$ cat src/rtl/i2c_temp_poll_scheduler.sv
// Schedules reads on the I2C temperature controller: merges periodic ticks and manual
// requests, drives the Start/Done handshake with a timeout, and publishes the result.
module i2c_temp_poll_scheduler #(
  parameter int unsigned POLL_PERIOD = 50000000,
  parameter int unsigned TIMEOUT     = 1000000,
  parameter int unsigned CNT_W       = 26
) (
  input  logic        clock,
  input  logic        Reset,
  input  logic        Enable,
  input  logic        ReqRead,
  input  logic        ClearError,
  input  logic        Done,
  input  logic [15:0] RawTemp,
  output logic        Start,
  output logic        Busy,
  output logic        Valid,
  output logic [12:0] TempRaw,
  output logic [8:0]  TempInt,
  output logic [7:0]  SampleCount,
  output logic        Error
);

  typedef enum logic [1:0] {
    ST_IDLE,
    ST_WAIT,
    ST_RELEASE
  } state_t;

  localparam logic [CNT_W-1:0] PER_LAST = CNT_W'(POLL_PERIOD - 1);
  localparam logic [CNT_W-1:0] TMO_LAST = CNT_W'(TIMEOUT - 1);

  state_t            state_q, state_d;
  logic [CNT_W-1:0]  per_cnt_q, per_cnt_d;
  logic [CNT_W-1:0]  tmo_cnt_q, tmo_cnt_d;
  logic              pend_man_q, pend_man_d;
  logic              pend_per_q, pend_per_d;
  logic              start_q, start_d;
  logic              busy_q, busy_d;
  logic              valid_q, valid_d;
  logic [12:0]       temp_raw_q, temp_raw_d;
  logic [7:0]        sample_cnt_q, sample_cnt_d;
  logic              error_q, error_d;

  logic              tick;
  logic              issue;
  logic              timeout;
  logic              unused_raw_lsbs;

  always_comb begin
    state_d      = state_q;
    per_cnt_d    = per_cnt_q;
    tmo_cnt_d    = tmo_cnt_q;
    temp_raw_d   = temp_raw_q;
    sample_cnt_d = sample_cnt_q;
    valid_d      = 1'b0;
    issue        = 1'b0;
    timeout      = 1'b0;

    tick = Enable && (per_cnt_q == PER_LAST);
    if (!Enable || tick) begin
      per_cnt_d = '0;
    end else begin
      per_cnt_d = per_cnt_q + CNT_W'(1);
    end

    case (state_q)
      ST_IDLE: begin
        if (pend_man_q || pend_per_q) begin
          issue     = 1'b1;
          tmo_cnt_d = '0;
          state_d   = ST_WAIT;
        end
      end
      ST_WAIT: begin
        // Done takes priority over a coincident timeout.
        if (Done) begin
          temp_raw_d   = RawTemp[15:3];
          sample_cnt_d = sample_cnt_q + 8'd1;
          valid_d      = 1'b1;
          state_d      = ST_RELEASE;
        end else if (tmo_cnt_q == TMO_LAST) begin
          timeout = 1'b1;
          state_d = ST_RELEASE;
        end else begin
          tmo_cnt_d = tmo_cnt_q + CNT_W'(1);
        end
      end
      ST_RELEASE: begin
        if (!Done) begin
          state_d = ST_IDLE;
        end
      end
      default: state_d = ST_IDLE;
    endcase

    // A request landing on the issue edge re-arms its flag rather than being absorbed.
    pend_man_d = (pend_man_q && !issue) || ReqRead;
    pend_per_d = (pend_per_q && !issue) || tick;
    error_d    = timeout || (error_q && !ClearError);
    start_d    = (state_d == ST_WAIT);
    busy_d     = (state_d != ST_IDLE);
  end

  always_comb begin
    unused_raw_lsbs = ^RawTemp[2:0];
  end

  always_ff @(posedge clock) begin
    if (Reset) begin
      state_q      <= ST_IDLE;
      per_cnt_q    <= '0;
      tmo_cnt_q    <= '0;
      pend_man_q   <= 1'b0;
      pend_per_q   <= 1'b0;
      start_q      <= 1'b0;
      busy_q       <= 1'b0;
      valid_q      <= 1'b0;
      temp_raw_q   <= '0;
      sample_cnt_q <= '0;
      error_q      <= 1'b0;
    end else begin
      state_q      <= state_d;
      per_cnt_q    <= per_cnt_d;
      tmo_cnt_q    <= tmo_cnt_d;
      pend_man_q   <= pend_man_d;
      pend_per_q   <= pend_per_d;
      start_q      <= start_d;
      busy_q       <= busy_d;
      valid_q      <= valid_d;
      temp_raw_q   <= temp_raw_d;
      sample_cnt_q <= sample_cnt_d;
      error_q      <= error_d;
    end
  end

  assign Start       = start_q;
  assign Busy        = busy_q;
  assign Valid       = valid_q;
  assign TempRaw     = temp_raw_q;
  assign TempInt     = temp_raw_q[12:4];
  assign SampleCount = sample_cnt_q;
  assign Error       = error_q;

endmodule

$ cat config.mk
export PLATFORM = asap7
export DESIGN_NAME = i2c_temp_poll_scheduler
export DESIGN_NICKNAME = d
export VERILOG_FILES = /design/src/rtl/i2c_temp_poll_scheduler.sv
export SDC_FILE = /design/constraint.sdc
export NUM_CORES = 1
export LEC_CHECK = 0
export CAP_MARGIN = 0
export CELL_PAD_IN_SITES_DETAIL_PLACEMENT = 1
export CELL_PAD_IN_SITES_GLOBAL_PLACEMENT = 1
export CORE_AREA = 1.2 1.2 12.9 13.1
export CORNER = WC
export CTS_CLUSTER_DIAMETER = 50
export DETAILED_ROUTE_END_ITERATION = 7
export DIE_AREA = 0 0 14.1 14.3
export DONT_BUFFER_PORTS = 1
export MAX_ROUTING_LAYER = M5
export PLACE_DENSITY = 0.78
export SYNTH_ARGS = -nofsm -noshare
export SYNTH_HDL_FRONTEND = slang
export SYNTH_SLANG_ARGS = --single-unit
$ cat constraint.sdc
# times in ps, capacitances in fF
create_clock -name clock -period 475 [get_ports clock]
set_input_delay 95 -clock clock [delete_from_list [all_inputs] [get_ports clock]]
set_output_delay 95 -clock clock [all_outputs]
set_load 0.5 [all_outputs]
* Word-level counts from Yosys, hierarchy flattened
Cells that the tools add are included.
Storage, ports and cells: bits in registers 81, word-level logic and storage cells 57, output and inout port bits 34, bits of input ports 22
Operators by class: equality and inequality tests 8, $add $sub $neg 3, multiplexer cells 15, reductions and logical operators 19, bitwise operators 1
Operator list (count):
- $mux W26 | 3
- $add A26 B1 Y26 const B | 2
- $pmux W26 S2 | 1
- $eq A26 B20 Y1 const B | 1
- $eq A26 B26 Y1 const B | 1
- $add A8 B1 Y8 const B | 1
- $mux W2 | 4
- $mux W1 | 6
- $ne A2 B2 Y1 const B | 3
- $pmux W2 S3 | 1
- $logic_or A1 B1 Y1 | 5
- $eq A2 B1 Y1 const B | 2
- $logic_and A1 B1 Y1 | 4
- $reduce_and A4 Y1 | 1
- $reduce_bool A2 Y1 | 2
- $reduce_or A2 Y1 | 2
- $logic_not A1 Y1 | 3
- $eq A2 B2 Y1 const B | 1
- $logic_not A2 Y1 | 1
- $reduce_and A2 Y1 | 1
- $not A1 Y1 | 1

* Logic depth before layout (Yosys ltp)
Gate-level depths: netlist of run 1.
depth after elaboration 6, mapped depth 9, mapped depth without buffers 6

* Least setup slack after synthesis of run 1
OpenSTA, ideal clock, no wires.
path type flip-flop to flip-flop, from register per_cnt_q[0], to register per_cnt_q[22], data required time 447.4 ps, setup time 27.6 ps, path buffers 0, cell stages (with the launch flop) 7, clock period less this slack 546.1 ps, setup slack -71.1 ps, arrival time 518.5 ps, cells stage by stage DFFHQNx1 -> OR5x2 -> OR4x2 -> OR4x2 -> OR4x1 -> XOR2x2 -> AND2x4
On the way: cells in the longest elaborated chain, start to end 4, elaborated cells between the ends (all ways) 5, classes of those cells 1 x add/sub; 1 x eq/ne; 3 x reduce/logical
Ends and longest elaborated chain:
- from (decl) | RTL line 34 | logic [CNT_W-1:0] per_cnt_q, per_cnt_d;
- from (signal assigned) | RTL line 124 | per_cnt_q <= per_cnt_d;
- branches (longest 4 deep; another with $add A26 B1 Y26)
Several ways; the timed one is not identified. A chain may end at the register's enable or synchronous reset.

* Worst setup path after layout of run 1
from register per_cnt_q[4], to register per_cnt_q[22]
Same word-level chain as after synthesis.

==> results.py, run 1 <==
metrics = {
    "floorplanning": {
        "io_pins": 56,
        "dieArea_um2": 202,
        "core_area_um2": 135,
        "die_h_um": 14.3,
        "die_w_um": 14.1,
        "initial_utilization": 0.397,
        "row_count": 43,
    },
    "timing": {
        "tns_ps": -123,
        "hold_viol_final": 0,
        "slew_viol_final": 0,
        "fin_crit_ps": 502,
        "fmaxAchievable_mhz": 1990,
        "timing.final.crit_share": 1.06,
        "max_slew_margin": 0.559,
        "skew_ps": 7.24,
        "tightest_slew_ps": 141,
        "timing.final.ws_setup_ps": -26.9,
        "rsz0062_at_grt": "yes",
        "finalSetupViolCount": 7,
    },
    "hold_path": {
        "hold_start": "Reset",
        "hold_path.class": "in -> reg",
    },
    "pwr": {
        "clkPwrFrac": 0.411,
        "swShare": 0.214,
        "leakage_nw": 766,
        "peakVddDrop_mv": 1.51,
        "p_seq_frac": 0.541,
        "combPwrFrac": 0.048,
        "switchingPower_w": 0.0000636,
        "power.internal_w": 0.000233,
        "p_per_area_mw_per_mm2": 5040,
    },
    "clocking": {
        "cts_root_buf": "BUFx4",
        "clkTransAtPathRegs_ps": 37,
        "cts_made_buffers": 9,
        "clock-sinks": 80,
        "h-tree-depth": 3,
        "cts_buffer_depth": 2,
        "cts_tree": "built",
        "clock_latency_ps": 95,
    },
    "placed_design": {
        "port_buffers": 0,
        "postPlaceCellArea_um2": 56.2,
        "dpl.hpwl_um": 687,
        "globalplace.congestion": 0.592,
    },
    "logic_synthesis": {
        "synth_top_area_frac": 0.436,
        "yosysWarnings": 1,
        "synth_fa_ha_area_frac": 0,
        "synth_cells": 413,
        "synth_area_um2": 53.5,
        "ys_ff_latch": 80,
        "synth.net_count": 435,
        "synth_area_per_cell_um2": 0.130,
        "ys_seq_area_frac": 0.436,
        "synth_cell_types": 29,
        "synth.top_cells.by_count": "80 x DFFHQNx1, 42 x NAND2x1, 41 x BUFx2, 41 x INVx1, 37 x AND3x1",
        "synth_compound_area_frac": 0.125,
        "synth_area_leaders": "DFFHQNx1 44%, NAND2x1 6.9%, AND3x1 6.0%, BUFx2 5.6%, OR3x1 4.9%",
        "synth_flop_cell": "DFFHQNx1",
        "async_flop_share": 0,
        "yosysMostFrequentCell": "DFFHQNx1",
        "yosysTopAreaCell": "DFFHQNx1",
        "synth-xor-area-share": 0.0360,
        "synth-simple-area-share": 0.314,
        "synth_comb_area_leader": "simple AND/OR/NAND/NOR gates",
    },
    "cells_and_area": {
        "fillers": 854,
        "multi_input_area_um2": 25.4,
        "regArea_um2": 23.3,
        "stdcell_area_um2": 59.0,
        "nets": 455,
        "antenna_cells": 0,
        "drive_gt1_frac": 0.338,
        "area_growth_pct": 10.3,
    },
    "grt": {
        "grt_pass1_wl_um": 1530,
        "grt_usage": 0.0755,
        "grt_max_degree": 28,
        "grt_overflow": 0,
        "first_global_vias": 3487,
    },
    "routing": {
        "vias_per_cell": 6.44,
        "dr.first_iter.drc_count": 55,
        "routedWlPerCell_um": 1.76,
        "firstDrtPassIters": 3,
        "vias": 3373,
        "drc": 0,
        "wirelength_um": 923,
        "ant_nets": 0,
    },
    "worst_setup_path": {
        "endpoint_kind": "flop",
        "worstSetupPathType": "reg -> reg",
        "crit_arrival_ps": 578,
        "reg2reg_from": "per_cnt_q[4]$_SDFF_PP0_",
        "worstPathMaxFanout": 3,
        "startpoint": "per_cnt_q[4]$_SDFF_PP0_",
        "start_kind": "flop",
        "crit_required_ps": 551,
    },
    "run": {
        "maxCapViolations": 0,
    },
    "outcome": {
        "violations": "negative setup slack",
        "status": "finished with violations",
    },
}
[through the flow]
stage	setup WS, ps	hold slack, ps	util	power, W	cells
2_1_floorplan	-71.1	85.5	-	0.000182	413
3_3_place_gp	-34.0	87.4	0.417	0.000181	501
3_5_place_dp	-39.2	87.5	0.417	0.000181	501
4_1_cts	-32.1	4.43	0.436	0.000299	521
5_1_grt	-38.5	11.4	0.438	0.000305	524
6_report	-26.9	17.2	0.438	0.000297	524
[worst paths after layout]
path | to | slack [ps] | depth (start not counted)
setup / recovery | per_cnt_q[22]$_SDFF_PP0_ | -27 | 6
hold / removal | pend_per_q$_SDFF_PP0_ | 17 | 2
setup reg to reg | per_cnt_q[22]$_SDFF_PP0_ | -27 | 6
hold reg to reg | tmo_cnt_q[19]$_SDFFE_PP0P_ | 92 | 1
[cell usage in the layout (no fill, tap or decap), types with 7 or more instances in the layout]
cell	instances
BUFx2	46
AND4x1	7
AND2x2	20
OR2x2	13
OR2x4	7
AO21x1	9
OR4x1	9
NAND2x1	42
DFFHQNx1	80
NOR2x1	7
XOR2x2	8
OAI21x1	14
OA211x2	18
BUFx4	9
OR3x1	30
AND3x1	37
INVx1	41
[final cells by class]
type / instances / share of cell area
Clock inverter: 2 / 0.00247
Multi-Input combinational cell: 251 / 0.430
Tap cell: 86 / 0.0425
Timing Repair Buffer: 50 / 0.0637
Sequential cell: 80 / 0.395
Inverter: 41 / 0.0304
Clock buffer: 14 / 0.0353
[routing by layer]
layer / track usage / vias to the layer above / share of wire / wire length (um)
M1: - / 1405 / - / -
M2: 0.117 / 1812 / 0.40 / 368
M3: 0.114 / 101 / 0.49 / 450
M4: 0.0286 / 55 / 0.063 / 58
M5: 0.0240 / 0 / 0.050 / 46
M6: - / 0 / 0 / 0
M7: - / - / 0 / 0
[power by group through the flow]
| stage | logic, W | registers, W | clock network [W] |
|---|---|---|---|
| after floorplan | 0.0000146 | 0.000168 | 0 |
| after global placement | 0.0000136 | 0.000168 | 0 |
| after detailed placement | 0.0000138 | 0.000168 | 0 |
| after CTS | 0.0000143 | 0.000161 | 0.000124 |
| after global routing | 0.0000151 | 0.000161 | 0.000128 |
| final | 0.0000142 | 0.000161 | 0.000122 |
[state kept, by name (all words and copies together), names as in the netlist]
signal / flops
state_q: 1
per_cnt_q: 26
tmo_cnt_q: 26
pend_per_q: 1
Error: 1
Busy: 1
SampleCount: 8
pend_man_q: 1
Valid: 1
TempRaw: 13
Start: 1
[kinds of logic (layout without fill, tap and decap cells)]
logic type,count (synthesis),count (layout)
and+or+nand+nor,183,183
AOI/OAI and AO/OA,56,56
DFF,80,80
xor gates and xnor gates,12,12
buffers and inverters,82,107
[worst max-delay path, stage by stage (launching register included)]
cell and delay (ps):
DFFHQNx1 86, OR5x2 92, OR4x2 75, OR4x2 74, OR4x1 74, XOR2x2 57, AND2x4 26
[repair_timing]
action                                 in CTS  in global routing
gates cloned                                0                  0
hold buffers                                2                  1
setup buffers                               2                  2
setup endpoints to repair                   9                  9
pin swaps                                   6                  2
gates resized for setup                     2                  2
endpoints found under the hold margin       4                  1
Power figures use the tool's default switching activity.
==> run 2, diff against run 1 <==
Settings changed: ABC_CLOCK_PERIOD_IN_PS set to 475, REMOVE_ABC_BUFFERS set to 1.
==> run 2 against run 1 <==
- the run still ends with negative setup slack unresolved
- sequential cell count stayed put
- combinational power barely moved
- final cell count unchanged
- critical path depth stayed put
- highest routed layer unchanged
- via count decreased by 0.74%
- largest cell class unchanged
- clock skew down 0.65 ps
- sequential share of layout area about the same
- routed wire length increased by 1.8%
- setup slack better by 2.4 ps
==> results.py, run 2 (synthesis gave the netlist of run 1 again) <==
metrics = {
    "timing": {
        "finalSetupViolCount": 7,
        "tns_ps": -116,
        "timing.final.crit_share": 1.05,
        "fin_crit_ps": 500,
        "skew_ps": 6.59,
        "hold_viol_final": 0,
        "slew_viol_final": 0,
        "tightest_slew_ps": 139,
        "fmaxAchievable_mhz": 2000,
        "max_slew_margin": 0.567,
        "timing.final.ws_setup_ps": -24.6,
        "fin_hold_ws_ps": 17.4,
        "rsz0062_at_grt": "yes",
    },
    "hold_path": {
        "hold_path.class": "in -> reg",
        "hold-path-cell-count": 2,
        "worstHoldEndpoint": "pend_per_q$_SDFF_PP0_",
        "hold_start": "Reset",
    },
    "routing": {
        "vias": 3348,
        "routedWlPerCell_um": 1.79,
        "drc": 0,
        "wl_m2_um": 376,
        "dr.first_iter.drc_count": 74,
        "vias_per_cell": 6.39,
        "wl_m3_um": 459,
        "ant_nets": 0,
        "firstDrtPassIters": 4,
        "wirelength_um": 940,
        "wl_m4_um": 59,
    },
    "outcome": {
        "status": "finished with violations",
        "violations": "negative setup slack",
    },
    "clocking": {
        "h-tree-depth": 3,
        "clock-sinks": 80,
        "clkTransAtPathRegs_ps": 40,
        "cts_tree": "built",
        "cts_root_buf": "BUFx4",
        "clock_latency_ps": 95,
        "cts_made_buffers": 9,
        "cts_buffer_depth": 2,
    },
    "cells_and_area": {
        "drive_gt1_frac": 0.340,
        "fillers": 833,
        "stdcell_area_um2": 58.9,
        "antenna_cells": 0,
        "area_growth_pct": 10.2,
        "layout_common_cells": "80 x DFFHQNx1, 46 x BUFx2, 42 x NAND2x1",
        "regArea_um2": 23.3,
        "nets": 455,
        "final_util": 0.437,
        "final_common_cell": "DFFHQNx1",
        "multi_input_area_um2": 25.4,
    },
    "worst_setup_path": {
        "r2r_cells": 6,
        "crit_arrival_ps": 576,
        "reg2reg_from": "per_cnt_q[3]$_SDFF_PP0_",
        "worstPathMaxFanout": 3,
        "r2r_setup_slack_ps": -25,
        "endpoint_kind": "flop",
        "regToRegEndpoint": "per_cnt_q[22]$_SDFF_PP0_",
        "crit_required_ps": 552,
        "start_kind": "flop",
        "worstSetupPathType": "reg -> reg",
    },
    "placed_design": {
        "globalplace.congestion": 0.551,
        "port_buffers": 0,
        "postPlaceCellArea_um2": 56.2,
        "dpl.hpwl_um": 705,
    },
    "pwr": {
        "leakage_nw": 760,
        "power_w": 0.000284,
        "peakVddDrop_mv": 1.80,
        "p_per_area_mw_per_mm2": 4820,
    },
    "floorplanning": {
        "row_count": 43,
        "core_area_um2": 135,
        "die_h_um": 14.3,
        "initial_utilization": 0.397,
        "dieArea_um2": 202,
        "die_w_um": 14.1,
        "io_pins": 56,
    },
    "run": {
        "maxCapViolations": 0,
    },
    "grt": {
        "first_global_vias": 3399,
        "grt_usage": 0.0770,
        "grt_overflow": 0,
        "grt_pass1_wl_um": 1550,
        "grt_max_degree": 26,
    },
}
## run 2: worst max path at each step
stage / to / from / depth (start not counted)
after floorplan: per_cnt_q[22]$_SDFF_PP0_ / per_cnt_q[0]$_SDFF_PP0_ / 6
after global placement: per_cnt_q[22]$_SDFF_PP0_ / per_cnt_q[3]$_SDFF_PP0_ / 6
after detailed placement: per_cnt_q[25]$_SDFF_PP0_ / per_cnt_q[3]$_SDFF_PP0_ / 7
after CTS: per_cnt_q[22]$_SDFF_PP0_ / per_cnt_q[3]$_SDFF_PP0_ / 6
after global routing: per_cnt_q[25]$_SDFF_PP0_ / per_cnt_q[4]$_SDFF_PP0_ / 7
final: per_cnt_q[22]$_SDFF_PP0_ / per_cnt_q[3]$_SDFF_PP0_ / 6
## run 2: final cells by class
type,count,share of cell area
Multi-Input combinational cell,251,0.431
Sequential cell,80,0.396
Timing Repair Buffer,50,0.0638
Tap cell,86,0.0425
Inverter,41,0.0304
Clock buffer,10,0.0230
Clock inverter,6,0.0134
## run 2: metal layers
metal | global-route usage | share of wire
M2 | 0.120 | 0.40
M7 | - | 0
M3 | 0.117 | 0.49
M6 | - | 0
M5 | 0.0222 | 0.047
M4 | 0.0306 | 0.063
## run 2: power breakdown
group          switching [W]  leakage, nW   total, W  internal (W)
clock network      0.0000601         34.4   0.000110     0.0000494
registers         0.00000160          203   0.000161      0.000159
logic             0.00000783          523  0.0000140    0.00000569
total              0.0000695          760   0.000284      0.000214
## run 2: worst max-delay path: stages (launching register included)
cell,delay [ps]
DFFHQNx1,87
OR5x2,91
OR4x2,75
OR4x2,74
OR4x1,71
XOR2x2,57
AND2x4,26
## run 2: metrics by stage
step                cells  setup slack [ps]
detailed placement    501             -38.3
CTS                   521             -27.6
floorplan             372             -71.7
global placement      501             -35.5
global route          524             -36.7
finish                524             -24.6
## run 2: repair_timing
item | CTS | global route
endpoints found under the setup margin | 8 | 12
hold buffers | 2 | 1
hold endpoints to repair | 4 | 1
setup buffers | 2 | 2
cloned | 0 | 0
pin swaps | 5 | 3
resized for setup | 2 | 1
==> run 3, diff against run 2 <==
--- a/config.mk
+++ b/config.mk
@@ -19,4 +19,5 @@
 export PLACE_DENSITY = 0.78
 export REMOVE_ABC_BUFFERS = 1
+export SETUP_SLACK_MARGIN = 15.0
 export SYNTH_ARGS = -nofsm -noshare
 export SYNTH_HDL_FRONTEND = slang
==> constraint.sdc (replaced) <==
# times in ps, capacitances in fF
create_clock -name clock -period 475 [get_ports clock]
set_input_delay 47.5 -clock clock [delete_from_list [all_inputs] [get_ports clock]]
set_output_delay 47.5 -clock clock [all_outputs]
set_load 0.5 [all_outputs]
==> run 3 against run 2 <==
- the run still ends with negative setup slack unresolved
- highest routed layer unchanged
- final cell count grew 8.4%
- global-route usage up 0.74 points
- die area unchanged
- core utilization grew 2.4 points
==> results.py, run 3 (synthesis gave the netlist of run 1 again) <==
metrics = {
    "timing": {
        "timing.final.crit_share": 1.07,
        "fin_crit_ps": 508,
        "fin_hold_ws_ps": 7.83,
        "slew_viol_final": 0,
        "hold_viol_final": 0,
        "tightest_slew_ps": 153,
        "max_slew_margin": 0.522,
        "timing.final.ws_setup_ps": -32.9,
        "tns_ps": -150,
        "skew_ps": 7.53,
        "rsz0062_at_grt": "yes",
        "fmaxAchievable_mhz": 1970,
        "finalSetupViolCount": 7,
    },
    "cells_and_area": {
        "antenna_cells": 0,
        "stdcell_area_um2": 62.2,
        "area_growth_pct": 16.2,
        "nets": 499,
        "final_util": 0.461,
        "layout_common_cells": "90 x BUFx2, 80 x DFFHQNx1, 42 x NAND2x1",
        "final_common_cell": "BUFx2",
        "drive_gt1_frac": 0.405,
        "fillers": 879,
    },
    "worst_setup_path": {
        "crit_required_ps": 551,
        "slowest_stage": "OR5x2",
        "critPathMaxStageDelay_ps": 92,
        "r2r_setup_slack_ps": -33,
        "crit_family": "simple AND/OR/NAND/NOR gates",
        "critical_path_buf_inv_count": 0,
        "worstPathMaxFanout": 3,
        "endpoint_kind": "flop",
        "crit_path_cell_trace": "OR5x2 -> OR4x2 -> OR4x2 -> OR4x1 -> XOR2x2 -> AND2x4",
        "crit_arrival_ps": 584,
        "reg2reg_from": "per_cnt_q[3]$_SDFF_PP0_",
        "start_kind": "flop",
        "worstSetupPathType": "reg -> reg",
        "r2r_cells": 6,
        "crit_path_frequent_cell": "OR4x2",
        "regToRegEndpoint": "per_cnt_q[22]$_SDFF_PP0_",
    },
    "grt": {
        "first_global_vias": 3717,
        "grt_overflow": 0,
        "grt_pass1_wl_um": 1700,
        "grt_usage": 0.0844,
        "grt_max_degree": 26,
    },
    "clocking": {
        "cts_buffer_depth": 2,
        "cts_tree": "built",
        "h-tree-depth": 3,
        "clkTransAtPathRegs_ps": 40,
        "cts_root_buf": "BUFx4",
        "clock-sinks": 80,
        "clock_latency_ps": 97,
        "cts_made_buffers": 9,
    },
    "hold_path": {
        "worstHoldEndpoint": "Error$_SDFF_PP0_",
        "hold-path-cell-count": 3,
        "hold_start": "Done",
        "hold_path.class": "in -> reg",
    },
    "pwr": {
        "p_per_area_mw_per_mm2": 4730,
        "leakage_nw": 831,
        "peakVddDrop_mv": 1.62,
    },
    "routing": {
        "routedWlPerCell_um": 1.82,
        "vias_per_cell": 6.39,
        "wirelength_um": 1040,
        "ant_nets": 0,
        "drc": 0,
        "dr.first_iter.drc_count": 120,
        "vias": 3629,
        "firstDrtPassIters": 2,
    },
    "outcome": {
        "status": "finished with violations",
        "violations": "negative setup slack",
    },
    "floorplanning": {
        "die_w_um": 14.1,
        "io_pins": 56,
        "dieArea_um2": 202,
        "core_area_um2": 135,
        "initial_utilization": 0.397,
        "row_count": 43,
        "die_h_um": 14.3,
    },
    "placed_design": {
        "dpl.hpwl_um": 719,
        "pre_cts_ws_ps": -40.5,
        "port_buffers": 0,
        "postPlaceCellArea_um2": 56.3,
        "globalplace.congestion": 0.554,
    },
    "run": {
        "maxCapViolations": 0,
    },
}
-- run 3: cell types whose count changed in the layout (fill, tap and decap cells not counted), sizes merged --
cell	previous run	this run
CKINVDC	1	0
BUF	60	105
-- run 3: stage by stage --
stage                     power, W  std cells
after floorplan           0.000179        372
after global placement    0.000181        502
after detailed placement  0.000181        502
after CTS                 0.000296        560
after global routing      0.000302        568
final                     0.000294        568
-- run 3: metal layers --
| metal | vias up | global-route usage | wire [um] |
|---|---|---|---|
| M1 | 1493 | - | - |
| M3 | 109 | 0.143 | 558 |
| M7 | - | - | 0 |
| M2 | 1974 | 0.128 | 399 |
| M4 | 53 | 0.0231 | 50 |
| M6 | 0 | - | 0 |
| M5 | 0 | 0.0187 | 27 |
-- run 3: worst min-delay path: stages --
cell and delay (ps):
INVx1 15, AO32x1 37, AND2x2 27
-- run 3: worst max-delay path by stage --
stage | cells after the start | end | from
after detailed placement | 6 | per_cnt_q[22]$_SDFF_PP0_ | per_cnt_q[3]$_SDFF_PP0_
final | 6 | per_cnt_q[22]$_SDFF_PP0_ | per_cnt_q[3]$_SDFF_PP0_
after floorplan | 6 | per_cnt_q[22]$_SDFF_PP0_ | per_cnt_q[0]$_SDFF_PP0_
after global routing | 6 | per_cnt_q[22]$_SDFF_PP0_ | per_cnt_q[3]$_SDFF_PP0_
after global placement | 6 | per_cnt_q[22]$_SDFF_PP0_ | per_cnt_q[3]$_SDFF_PP0_
after CTS | 7 | per_cnt_q[25]$_SDFF_PP0_ | per_cnt_q[3]$_SDFF_PP0_
-- run 3: where the power goes --
group          leakage (nW)  internal [W]  total (W)  switching, W
Clock                  38.5     0.0000559   0.000116     0.0000597
Combinational           590    0.00000823  0.0000178    0.00000901
Sequential              203      0.000159   0.000161    0.00000167
-- run 3: cell type report --
class	count	area (um2)	area share
well taps	86	2.51	0.0403
multi-input cells	251	25.4	0.409
repair buffers	94	7.03	0.113
inverters	41	1.79	0.0288
clock inverters	5	0.539	0.00867
flip-flops and latches	80	23.3	0.375
clock buffers	11	1.56	0.0251
-- run 3: what timing repair did --
action,in CTS,in global routing
endpoints found under the hold margin,21,0
pin swaps,7,9
setup buffers,5,8
resized for setup,4,2
endpoints found under the setup margin,14,16
hold buffers,37,0
